--- src/rtl/scan_pattern_driver.sv ---
// Scan pattern driver: loads a pattern into a scan chain, pulses one capture
// cycle, unloads the response and compares it against expected data under a mask.
module scan_pattern_driver #(
  parameter int CHAIN_LEN = 32,
  parameter int CNT_W     = 6,
  parameter int FCNT_W    = 8
) (
  input  logic                 clk,
  input  logic                 reset,
  input  logic                 start,
  input  logic                 abort,
  input  logic                 clr_fail,
  input  logic [CHAIN_LEN-1:0] pattern_in,
  input  logic [CHAIN_LEN-1:0] expect_in,
  input  logic [CHAIN_LEN-1:0] mask_in,
  input  logic                 scan_out0,
  output logic                 scan_in0,
  output logic                 scan_en,
  output logic                 test_mode,
  output logic                 busy,
  output logic                 done,
  output logic                 fail,
  output logic [CHAIN_LEN-1:0] captured,
  output logic [FCNT_W-1:0]    fail_count
);

  typedef enum logic [2:0] {
    S_IDLE    = 3'd0,
    S_SHIFT   = 3'd1,
    S_CAPTURE = 3'd2,
    S_UNLOAD  = 3'd3,
    S_DONE    = 3'd4
  } state_e;

  localparam logic [CNT_W-1:0] CNT_LAST = CNT_W'(CHAIN_LEN - 1);

  state_e                 state_q, state_d;
  logic [CNT_W-1:0]       cnt_q, cnt_d;
  logic [CHAIN_LEN-1:0]   sr_q, sr_d;
  logic [CHAIN_LEN-1:0]   exp_q, exp_d;
  logic [CHAIN_LEN-1:0]   mask_q, mask_d;
  logic [CHAIN_LEN-1:0]   captured_q, captured_d;
  logic                   fail_q, fail_d;
  logic [FCNT_W-1:0]      fail_count_q, fail_count_d;
  logic                   scan_in0_q, scan_in0_d;
  logic                   scan_en_q, scan_en_d;
  logic                   test_mode_q, test_mode_d;
  logic                   busy_q, busy_d;
  logic                   done_q, done_d;
  logic                   cnt_last;
  logic                   fail_inc;

  function automatic logic masked_miscompare(input logic [CHAIN_LEN-1:0] got,
                                             input logic [CHAIN_LEN-1:0] exp,
                                             input logic [CHAIN_LEN-1:0] msk);
    return |((got ^ exp) & msk);
  endfunction

  // Next-state, datapath and registered-output decode
  always_comb begin
    state_d      = state_q;
    sr_d         = sr_q;
    exp_d        = exp_q;
    mask_d       = mask_q;
    captured_d   = captured_q;
    fail_d       = fail_q;
    fail_inc     = 1'b0;
    cnt_last     = (cnt_q == CNT_LAST);

    // sr_q doubles as the load shifter (MSB drives scan_in0) and the unload collector
    case (state_q)
      S_IDLE: begin
        if (start) begin
          state_d = S_SHIFT;
          sr_d    = pattern_in;
          exp_d   = expect_in;
          mask_d  = mask_in;
        end else begin
          state_d = S_IDLE;
        end
      end
      S_SHIFT: begin
        sr_d = {sr_q[CHAIN_LEN-2:0], 1'b0};
        if (abort) begin
          state_d = S_IDLE;
        end else if (cnt_last) begin
          state_d = S_CAPTURE;
        end else begin
          state_d = S_SHIFT;
        end
      end
      S_CAPTURE: begin
        if (abort) begin
          state_d = S_IDLE;
        end else begin
          state_d = S_UNLOAD;
        end
      end
      S_UNLOAD: begin
        sr_d = {sr_q[CHAIN_LEN-2:0], scan_out0};
        if (abort) begin
          state_d = S_IDLE;
        end else if (cnt_last) begin
          state_d    = S_DONE;
          captured_d = sr_d;
          fail_d     = masked_miscompare(sr_d, exp_q, mask_q);
          fail_inc   = fail_d;
        end else begin
          state_d = S_UNLOAD;
        end
      end
      S_DONE:  state_d = S_IDLE;
      default: state_d = S_IDLE;
    endcase

    if ((state_d == state_q) && ((state_q == S_SHIFT) || (state_q == S_UNLOAD))) begin
      cnt_d = cnt_q + 1'b1;
    end else begin
      cnt_d = '0;
    end

    if (clr_fail) begin
      fail_count_d = '0;
    end else if (fail_inc && (fail_count_q != '1)) begin
      fail_count_d = fail_count_q + 1'b1;
    end else begin
      fail_count_d = fail_count_q;
    end

    scan_en_d   = (state_d == S_SHIFT) || (state_d == S_UNLOAD);
    scan_in0_d  = (state_d == S_SHIFT) && sr_d[CHAIN_LEN-1];
    test_mode_d = (state_d == S_SHIFT) || (state_d == S_CAPTURE) || (state_d == S_UNLOAD);
    busy_d      = (state_d != S_IDLE);
    done_d      = (state_d == S_DONE);
  end

  // State and output registers
  always_ff @(posedge clk or negedge reset) begin
    if (!reset) begin
      state_q      <= S_IDLE;
      cnt_q        <= '0;
      sr_q         <= '0;
      exp_q        <= '0;
      mask_q       <= '0;
      captured_q   <= '0;
      fail_q       <= 1'b0;
      fail_count_q <= '0;
      scan_in0_q   <= 1'b0;
      scan_en_q    <= 1'b0;
      test_mode_q  <= 1'b0;
      busy_q       <= 1'b0;
      done_q       <= 1'b0;
    end else begin
      state_q      <= state_d;
      cnt_q        <= cnt_d;
      sr_q         <= sr_d;
      exp_q        <= exp_d;
      mask_q       <= mask_d;
      captured_q   <= captured_d;
      fail_q       <= fail_d;
      fail_count_q <= fail_count_d;
      scan_in0_q   <= scan_in0_d;
      scan_en_q    <= scan_en_d;
      test_mode_q  <= test_mode_d;
      busy_q       <= busy_d;
      done_q       <= done_d;
    end
  end

  assign scan_in0   = scan_in0_q;
  assign scan_en    = scan_en_q;
  assign test_mode  = test_mode_q;
  assign busy       = busy_q;
  assign done       = done_q;
  assign fail       = fail_q;
  assign captured   = captured_q;
  assign fail_count = fail_count_q;

endmodule

--- config.mk ---
export PLATFORM = asap7
export DESIGN_NAME = scan_pattern_driver
export DESIGN_NICKNAME = d
export VERILOG_FILES = /design/src/rtl/scan_pattern_driver.sv
export SDC_FILE = /design/constraint.sdc
export NUM_CORES = 1
export LEC_CHECK = 0
export ABC_AREA = 0
export BUFFER_PORTS_ARGS = -buffer_cell BUFx2_ASAP7_75t_R
export CORE_ASPECT_RATIO = 0.5
export CORE_MARGIN = 2
export CORE_UTILIZATION = 25
export CORNER = BC
export CTS_BUF_LIST = BUFx16f_ASAP7_75t_R
export CTS_CLUSTER_DIAMETER = 20
export CTS_CLUSTER_SIZE = 28
export DETAILED_ROUTE_END_ITERATION = 8
export PLACE_DENSITY = 0.53
export SETUP_SLACK_MARGIN = 5.0
export SYNTH_ARGS = -nofsm -noshare
export SYNTH_HDL_FRONTEND = slang
export SYNTH_SLANG_ARGS = --single-unit
export TNS_END_PERCENT = 1
--- constraint.sdc ---
# times in ps, capacitances in fF
create_clock -name clk -period 290 [get_ports clk]
set_clock_uncertainty 10 [all_clocks]
set_input_delay 14.5 -clock clk [delete_from_list [all_inputs] [get_ports clk]]
set_output_delay 14.5 -clock clk [all_outputs]
set_load 0.5 [all_outputs]
==> impl_metrics.yaml, run 1 <==
grt:
  grt_pass1_vias: 7799
  grt_pass1_wl_mm: 4.22
  grt_max_degree: 61
  grt-ovfl-total: 0
  grt_usage_pct: 5.58
place:
  post-place-cells: 1052
  numPortBuffers: 147
  gp_congestion: 0.566
  placed_area_sq_um: 123
  dp_hpwl_mm: 2.00
die:
  io_pins: 148
  die_w_um: 32.7
  num_rows: 52
  dieHeight_um: 18.3
  dieArea_sq_um: 600
  coreArea_sq_um: 402
  initial_core_util_pct: 25.6
run_status:
  status: "completed"
synth:
  yosysUniqueCellTypes: 34
  yosysTopAreaCell: "DFFASRHQNx1"
  synth.area.top_cells: "DFFASRHQNx1, NOR2x1, AO21x1"
  ys_seq_area_share_pct: 54.9
  synth_common_cells: "DFFASRHQNx1, NOR2x1, INVx1"
  post_synth.cell_area_avg_sq_um: 0.158
  synth_ff_type: "DFFASRHQNx1"
  netlist_instances: 650
  synth_async_sr_flop_share_pct: 100
  ys.warnings.count: 1
  syn-cell-area_sq_um: 103
  ys_seq_elements: 149
  synth_top_area_share_pct: 54.9
  yosysMostFrequentCell: "DFFASRHQNx1"
sta:
  period_minus_slack_ps: 273
  setup_tns_ps: 0
  slew_violations: 0
  setup_viol: 0
  relSlewSlack_pct: 56.8
  hold_slack_ps: 0.478
  rsz0062_at_grt: "false"
  min_period_over_period_pct: 94.1
  hold_viol: 0
  fmax_mhz: 3670
  worst_pin_slew_ps: 138
routing:
  m2_length_um: 934
  drc: 0
  first_pass_iters: 4
  via_per_inst: 6.10
  wirelength_mm: 2.80
  ant_nets: 0
  routed.top_layer: "M5"
  wl_per_cell_um: 2.03
  drt_iter0_drc: 146
  route.m3.wl_mm: 1.47
  wl_m4_um: 171
  vias: 8419
flow_run:
  cap_violations: 0
pwr:
  p_per_area_nw_per_um2: 18800
  vdd_drop_max_mv: 8.64
  power.static_leakage_nw: 71.5
  finalPower_mw: 2.83
cells_and_area:
  area_delta_synth_final_pct: 46.3
  nets: 1340
  fin_area_sq_um: 151
  diodes: 0
  stdcell_count: 1380
  drive_above_1_share_pct: 47.6
clocking:
  cts.sinks: 149
  cts_tree: "built"
  clk_latency_ps: 47
  cts_buffers: 17
  cts-root-buf: "BUFx16f"
  clk_pin_slew_ps: 9
  h-tree-depth: 4
  cts.path.max_buffers: 2
  ctsResizeCount: 0
worst_setup_path:
  cp-end-kind: "flop"
  cp_max_fo: 42
  crit_arrival_ps: 293
  timing_worst_setup_path_type: "reg -> reg"
  cp-start-kind: "flop"
  worstPathRequired_ps: 311
min_path:
  hold_class: "in -> reg"
==> sequential cells by signal (all words and copies together), names as in the netlist <==
register and cells:
scan_in0 1, fail 1, sr_q 32, done 1, fail_count 8, busy 1
captured 32, test_mode 1, state_q 2, exp_q 32, cnt_q 6, mask_q 32
==> metrics by stage <==
stage	utilization (%)	worst slack [ps]
after detailed placement	30.5	28.3
after global placement	30.5	29.7
after floorplan	-	29.1
after CTS	36.1	24.9
final	37.5	17.2
after global routing	37.5	7.56
==> worst max-delay path, stage by stage (launching register included) <==
cell and delay (ps):
DFFASRHQNx1 53, OR5x1 43, OR2x2 24, OR5x2 45
INVx4 12, BUFx6f 23, OA21x2 26
==> path summary, 6_finish.rpt <==
kind	from	to	slack, ps	cells after the start
max	cnt_q[0]$_DFF_PN0_	captured[30]$_DFFE_PN0P_	17	6
min	pattern_in[11]	sr_q[11]$_DFFE_PN0P_	0.5	4
max reg2reg	cnt_q[0]$_DFF_PN0_	captured[30]$_DFFE_PN0P_	17	6
min reg2reg	fail_count[7]$_DFFE_PN0P_	fail_count[7]$_DFFE_PN0P_	34	1
max in group asynchronous	reset	captured[12]$_DFFE_PN0P_	199	5
min in group asynchronous	reset	mask_q[9]$_DFFE_PN0P_	11	5
==> cells in the final DEF (no fill, tap or decap), types with 2 or more instances in the layout <==
master,instances
OA21x2,35
INVx1,84
OR4x1,4
BUFx3,6
AND2x2,6
BUFx2,444
AO21x1,71
NOR2x1,98
OR3x1,6
OA211x2,6
AO221x1,31
NAND2x1,35
BUFx16f,17
INVx5,2
INVx2,7
INVx4,3
XNOR2x2,31
BUFx6f,6
OR5x1,3
OA22x2,13
OR2x2,9
DFFASRHQNx1,149
XOR2x2,2
AND4x1,3
OAI21x1,4
TIEHIx1,149
AO31x2,2
AOI21x1,3
AND3x1,11
==> routing by layer <==
layer  track usage, %  vias up
M5               2.71        0
M7                  0        -
M4               1.60      161
M2               10.5     4611
M6                  0        0
M1                  -     3168
M3               12.3      479
==> report_power, final <==
group / switching (mW) / internal (mW)
clock: 0.354 / 0.552
combinational: 0.327 / 0.562
sequential: 0.186 / 0.853
total: 0.867 / 1.97
==> layout make-up <==
type / instances / area (sq um)
timing repair buffer: 456 / 33.8
clock buffer: 17 / 5.45
tap: 131 / 3.82
inverter: 84 / 3.72
sequential: 149 / 56.5
clock inverter: 13 / 0.904
tie: 149 / 6.52
fill: 1924 / 251
multi-input combinational: 381 / 40.0
==> kinds of logic after synthesis <==
family | Yosys count | synth area share, %
xor gates and xnor gates | 33 | 5.14
and+or+nand+nor | 182 | 15.9
buffers and inverters | 119 | 6.29
other | 1 | 0.0425
AOI/OAI and AO/OA | 166 | 17.8
DFF | 149 | 54.9
==> timing repair <==
| item | CTS | global route |
|---|---|---|
| setup buffers | 0 | 0 |
| endpoints found under the hold margin | 147 | 31 |
| hold buffers | 219 | 79 |
Note: power is estimated with default switching activity, not from simulation.
==> inputs of run 2 (changes only) <==
--- a/config.mk
+++ b/config.mk
@@ -7,7 +7,6 @@
 export LEC_CHECK = 0
 export ABC_AREA = 0
 export BUFFER_PORTS_ARGS = -buffer_cell BUFx2_ASAP7_75t_R
-export CORE_ASPECT_RATIO = 0.5
 export CORE_MARGIN = 2
 export CORE_UTILIZATION = 25
 export CORNER = BC
@@ -17,6 +16,7 @@
 export DETAILED_ROUTE_END_ITERATION = 8
 export PLACE_DENSITY = 0.53
 export SETUP_SLACK_MARGIN = 5.0
+export SLEW_MARGIN = 20
 export SYNTH_ARGS = -nofsm -noshare
 export SYNTH_HDL_FRONTEND = slang
 export SYNTH_SLANG_ARGS = --single-unit
==> run 2 against run 1 <==
Against the previous run:
- the flow now finishes with violations (hold timing)
- die area shrank 1.6%
- critical path depth is 2 higher
- power up 1.0%
==> impl_metrics.yaml, run 2 (synthesis results as in run 1) <==
run_status:
  status: "finished, violations left"
  violations: "hold timing"
die:
  die_w_um: 24.3
  io_pins: 148
  dieHeight_um: 24.3
  initial_core_util_pct: 25.5
  dieArea_sq_um: 590
  coreArea_sq_um: 404
  num_rows: 74
routing:
  ant_nets: 0
  vias: 8183
  m2_length_mm: 1.09
  route.m3.wl_mm: 1.40
  wl_m4_um: 196
  routed.top_layer: "M5"
  first_pass_iters: 4
  drt_iter0_drc: 252
  wirelength_mm: 2.83
  drc: 0
  wl_per_cell_um: 2.01
  via_per_inst: 5.82
cells_and_area:
  area_delta_synth_final_pct: 48.0
  final_cell_mix: "BUFx2, DFFASRHQNx1, TIEHIx1, NOR2x1, INVx1"
  nFillCells: 2025
  multiInputGateArea_sq_um: 40.0
  nets: 1349
  drive_above_1_share_pct: 48.1
  ff_latch_area_sq_um: 56.5
  final_common_cell: "BUFx2"
  diodes: 0
clocking:
  cts.path.max_buffers: 2
  cts-root-buf: "BUFx16f"
  clk_pin_slew_ps: 11
  cts_tree: "built"
  h-tree-depth: 4
  cts_buffers: 17
  ctsResizeCount: 0
  cts.sinks: 149
  clk_latency_ps: 49
sta:
  slew_violations: 0
  hold_slack_ps: -1.06
  min_period_over_period_pct: 95.2
  fmax_mhz: 3620
  rsz0062_at_grt: "false"
  worst_pin_slew_ps: 120
  setup_viol: 0
  setup_tns_ps: 0
  relSlewSlack_pct: 62.4
  hold_viol: 1
  period_minus_slack_ps: 276
min_path:
  hold_class: "in -> async"
worst_setup_path:
  cpPeakStageDelay_ps: 47
  crit_arrival_ps: 299
  reg2reg_depth: 8
  crit_path_frequent_cell: "OR2x2"
  worstPathRequired_ps: 312
  worst_path_max_delay_cell: "DFFASRHQNx1"
  cp-end-kind: "flop"
  cp_max_fo: 17
  path_cells: "OR5x1 > OR2x2 > OR5x2 > INVx4 > NAND2x2 > OR2x2 > OAI21x1 > AND3x2"
  timing_worst_setup_path_type: "reg -> reg"
  cp-start-kind: "flop"
place:
  numPortBuffers: 147
  gp_congestion: 0.553
  dp_hpwl_mm: 2.00
grt:
  grt-ovfl-total: 0
  grt_usage_pct: 5.71
  grt_pass1_vias: 7593
  grt_max_degree: 81
  grt_pass1_wl_mm: 4.22
pwr:
  p_per_area_nw_per_um2: 18800
  power.static_leakage_nw: 72.9
  vdd_drop_max_mv: 5.56
flow_run:
  cap_violations: 0
==> run 2: cell type report <==
type | instances | share of cell area [%]
tap | 148 | 2.83
clock buffer | 17 | 3.58
multi-input combinational | 381 | 26.2
sequential | 149 | 37.1
timing repair buffer | 465 | 22.9
clock inverter | 14 | 0.708
inverter | 84 | 2.44
tie | 149 | 4.28
==> run 2: worst paths after layout <==
path                                      from                        end  slack [ps]
setup / recovery            cnt_q[3]$_DFF_PN0_  fail_count[5]$_DFFE_PN0P_          14
hold / removal                           reset       exp_q[0]$_DFFE_PN0P_          -1
setup reg to reg            cnt_q[3]$_DFF_PN0_  fail_count[5]$_DFFE_PN0P_          14
hold reg to reg            sr_q[0]$_DFFE_PN0P_        sr_q[0]$_DFFE_PN0P_          37
max in group asynchronous                reset     mask_q[17]$_DFFE_PN0P_         216
min in group clk                    mask_in[1]      mask_q[1]$_DFFE_PN0P_           3
==> run 2: power by group <==
group / leakage, nW / internal [mW] / switching (mW) / total [mW]
clock network: 6.29 / 0.559 / 0.374 / 0.932
logic: 49.6 / 0.572 / 0.338 / 0.910
registers: 17.1 / 0.852 / 0.168 / 1.02
total: 72.9 / 1.98 / 0.880 / 2.86
==> run 2: per-layer routing <==
metal	up-vias	global-route usage (%)
M1	3187	-
M3	374	11.9
M7	-	0
M5	0	1.94
M6	0	0
M4	105	1.97
M2	4517	12.0
==> run 2: worst max-delay path, delay by kind of cell (launching register included) <==
| family | cells | cell delay [ps] |
|---|---|---|
| AND/OR/NAND/NOR | 6 | 169 |
| buffers and inverters | 1 | 19 |
| AO/OA/AOI/OAI | 1 | 9 |
| flip-flops | 1 | 47 |
==> run 2: per-stage QoR <==
stage	cells	worst slack, ps	instance area, sq um	power [mW]	util (%)
floorplan	798	29.1	109	1.57	-
global placement	1074	16.8	124	1.73	30.7
detailed placement	1074	15.2	124	1.73	30.7
CTS	1329	8.03	147	2.82	36.3
global route	1407	8.45	152	2.95	37.8
finish	1407	13.8	152	2.86	37.8
==> run 2: what timing repair did <==
action	4_1_cts	5_1_grt
hold endpoints to repair	145	29
hold buffers	224	76
setup buffers	0	2
endpoints found under the setup margin	0	2
==> inputs of run 3 (changes only) <==
--- a/config.mk
+++ b/config.mk
@@ -7,6 +7,8 @@
 export LEC_CHECK = 0
 export ABC_AREA = 0
 export BUFFER_PORTS_ARGS = -buffer_cell BUFx2_ASAP7_75t_R
+export CELL_PAD_IN_SITES_DETAIL_PLACEMENT = 1
+export CELL_PAD_IN_SITES_GLOBAL_PLACEMENT = 2
 export CORE_MARGIN = 2
 export CORE_UTILIZATION = 25
 export CORNER = BC
@@ -14,7 +16,7 @@
 export CTS_CLUSTER_DIAMETER = 20
 export CTS_CLUSTER_SIZE = 28
 export DETAILED_ROUTE_END_ITERATION = 8
-export PLACE_DENSITY = 0.53
+export PLACE_DENSITY = 0.67
 export SETUP_SLACK_MARGIN = 5.0
 export SLEW_MARGIN = 20
 export SYNTH_ARGS = -nofsm -noshare
==> run 3 against run 2 <==
Against the previous run:
- the flow now finishes without violations
- cell area shrank 0.32%
- via count grew 0.77%
- die area is the same
- hold slack gained 3.2 ps
- count of clock-buffer cells in the layout is the same
- fmax grew 0.59%
- critical endpoint unchanged
- largest cell class unchanged
- largest power group unchanged
- highest routed layer unchanged
==> impl_metrics.yaml, run 3 (synthesis results as in run 1) <==
die:
  io_pins: 148
  coreArea_sq_um: 404
  num_rows: 74
  initial_core_util_pct: 25.5
  die_w_um: 24.3
  dieHeight_um: 24.3
  dieArea_sq_um: 590
pwr:
  combPwrFrac_pct: 31.3
  seq_power_share_pct: 36.0
  p_clk_share_pct: 32.8
  switching_share_pct: 30.8
  p_sw_mw: 0.878
  p_per_area_nw_per_um2: 18800
  power.static_leakage_nw: 72.4
  p_int_mw: 1.98
  vdd_drop_max_mv: 5.94
grt:
  grt_pass1_wl_mm: 4.35
  grt-ovfl-total: 0
  grt_pass1_vias: 7716
  grt_usage_pct: 5.89
  grt_max_degree: 63
worst_setup_path:
  cp_max_fo: 11
  worstPathRequired_ps: 312
  timing_worst_setup_path_type: "reg -> reg"
  r2r_start: "cnt_q[1]$_DFF_PN0_"
  crit_arrival_ps: 296
  reg2reg_slack_ps: 15
  rr_endpoint: "fail_count[5]$_DFFE_PN0P_"
  cp-start-kind: "flop"
  cp-end-kind: "flop"
  reg2reg_depth: 8
  cp-startpoint: "cnt_q[1]$_DFF_PN0_"
clocking:
  cts_buffers: 17
  cts.sinks: 149
  cts.path.max_buffers: 2
  h-tree-depth: 4
  ctsResizeCount: 0
  cts-root-buf: "BUFx16f"
  clk_pin_slew_ps: 9
  cts_tree: "built"
  clk_latency_ps: 49
sta:
  min_period_over_period_pct: 94.7
  worst_pin_slew_ps: 131
  setup_tns_ps: 0
  relSlewSlack_pct: 59.1
  slew_violations: 0
  hold_slack_ps: 2.15
  fmax_mhz: 3640
  hold_viol: 0
  rsz0062_at_grt: "false"
  setup_viol: 0
  period_minus_slack_ps: 275
routing:
  wl_per_cell_um: 2.08
  route.m3.wl_mm: 1.46
  wirelength_mm: 2.92
  first_pass_iters: 4
  via_per_inst: 5.88
  m2_length_mm: 1.12
  vias: 8246
  drc: 0
  wl_m4_um: 187
  drt_iter0_drc: 269
  ant_nets: 0
min_path:
  hold_depth: 5
  min_from: "abort"
  hold_class: "in -> reg"
  holdPathEnd: "state_q[1]$_DFF_PN0_"
cells_and_area:
  final_common_cell: "BUFx2"
  nFillCells: 2463
  drive_above_1_share_pct: 47.8
  final_cell_mix: "BUFx2, DFFASRHQNx1, TIEHIx1, NOR2x1, INVx1"
  diodes: 0
  area_delta_synth_final_pct: 47.5
  nets: 1343
run_status:
  status: "completed"
place:
  gp_congestion: 0.527
  dp_hpwl_mm: 2.00
  numPortBuffers: 147
flow_run:
  cap_violations: 0
==> run 3: cell types whose count changed in the layout (fill, tap and decap cells not counted), sizes merged <==
cell	previous run	this run
BUF	482	476
INV	98	99
==> run 3: critical path, stage by stage, from the launching register on <==
cell	delay, ps
DFFASRHQNx1	51
OR5x1	44
OR2x2	24
OR5x2	44
INVx4	16
NAND2x2	12
OR2x2	22
OAI21x1	9
AND3x2	21
==> run 3: layout make-up <==
type                    count  area (sq um)  share of cell area (%)
flip-flops and latches    149          56.5                    37.2
multi-input cells         381          40.0                    26.3
repair buffers            459          34.3                    22.6
tie cells                 149          6.52                    4.29
clock buffers              17          5.45                    3.59
well taps                 148          4.32                    2.84
inverters                  84          3.72                    2.45
clock inverters            15          1.12                   0.739
==> run 3: through the flow <==
step                total power [mW]  area [sq um]  setup slack (ps)  instances  utilization (%)
floorplan                       1.57           109              29.1        798                -
global placement                1.73           123              21.9       1070             30.6
detailed placement              1.73           123              21.5       1070             30.6
CTS                             2.82           146              15.8       1324             36.2
global route                    2.95           152              10.2       1402             37.6
finish                          2.85           152              15.5       1402             37.6
==> run 3: what timing repair did <==
item	4_1_cts	5_1_grt
hold buffers	222	78
setup buffers	0	0
endpoints found under the hold margin	160	31
==> run 3: worst max-delay path by stage <==
stage	end	slack (ps)	cells after the start
CTS	fail_count[5]$_DFFE_PN0P_	16	8
detailed placement	fail_count[5]$_DFFE_PN0P_	21	8
floorplan	fail_count[5]$_DFFE_PN0P_	29	8
finish	fail_count[5]$_DFFE_PN0P_	15	8
global route	fail_count[5]$_DFFE_PN0P_	10	8
global placement	fail_count[5]$_DFFE_PN0P_	22	8
==> run 3: power by group through the flow <==
stage	Clock (mW)	Sequential (mW)	Combinational, mW
after global routing	0.973	1.04	0.942
after floorplan	0	1.01	0.559
after CTS	0.948	1.03	0.840
after global placement	0	1.04	0.686
after detailed placement	0	1.04	0.687
final	0.936	1.03	0.892
==> run 3: routing by layer <==
layer | track usage, % | share of wire (%) | vias up
M5 | 2.01 | 5.1 | 0
M3 | 12.2 | 50 | 320
M7 | 0 | 0 | -
M6 | 0 | 0 | 0
M4 | 2.11 | 6.4 | 107
M1 | - | - | 3176
M2 | 12.4 | 38 | 4643
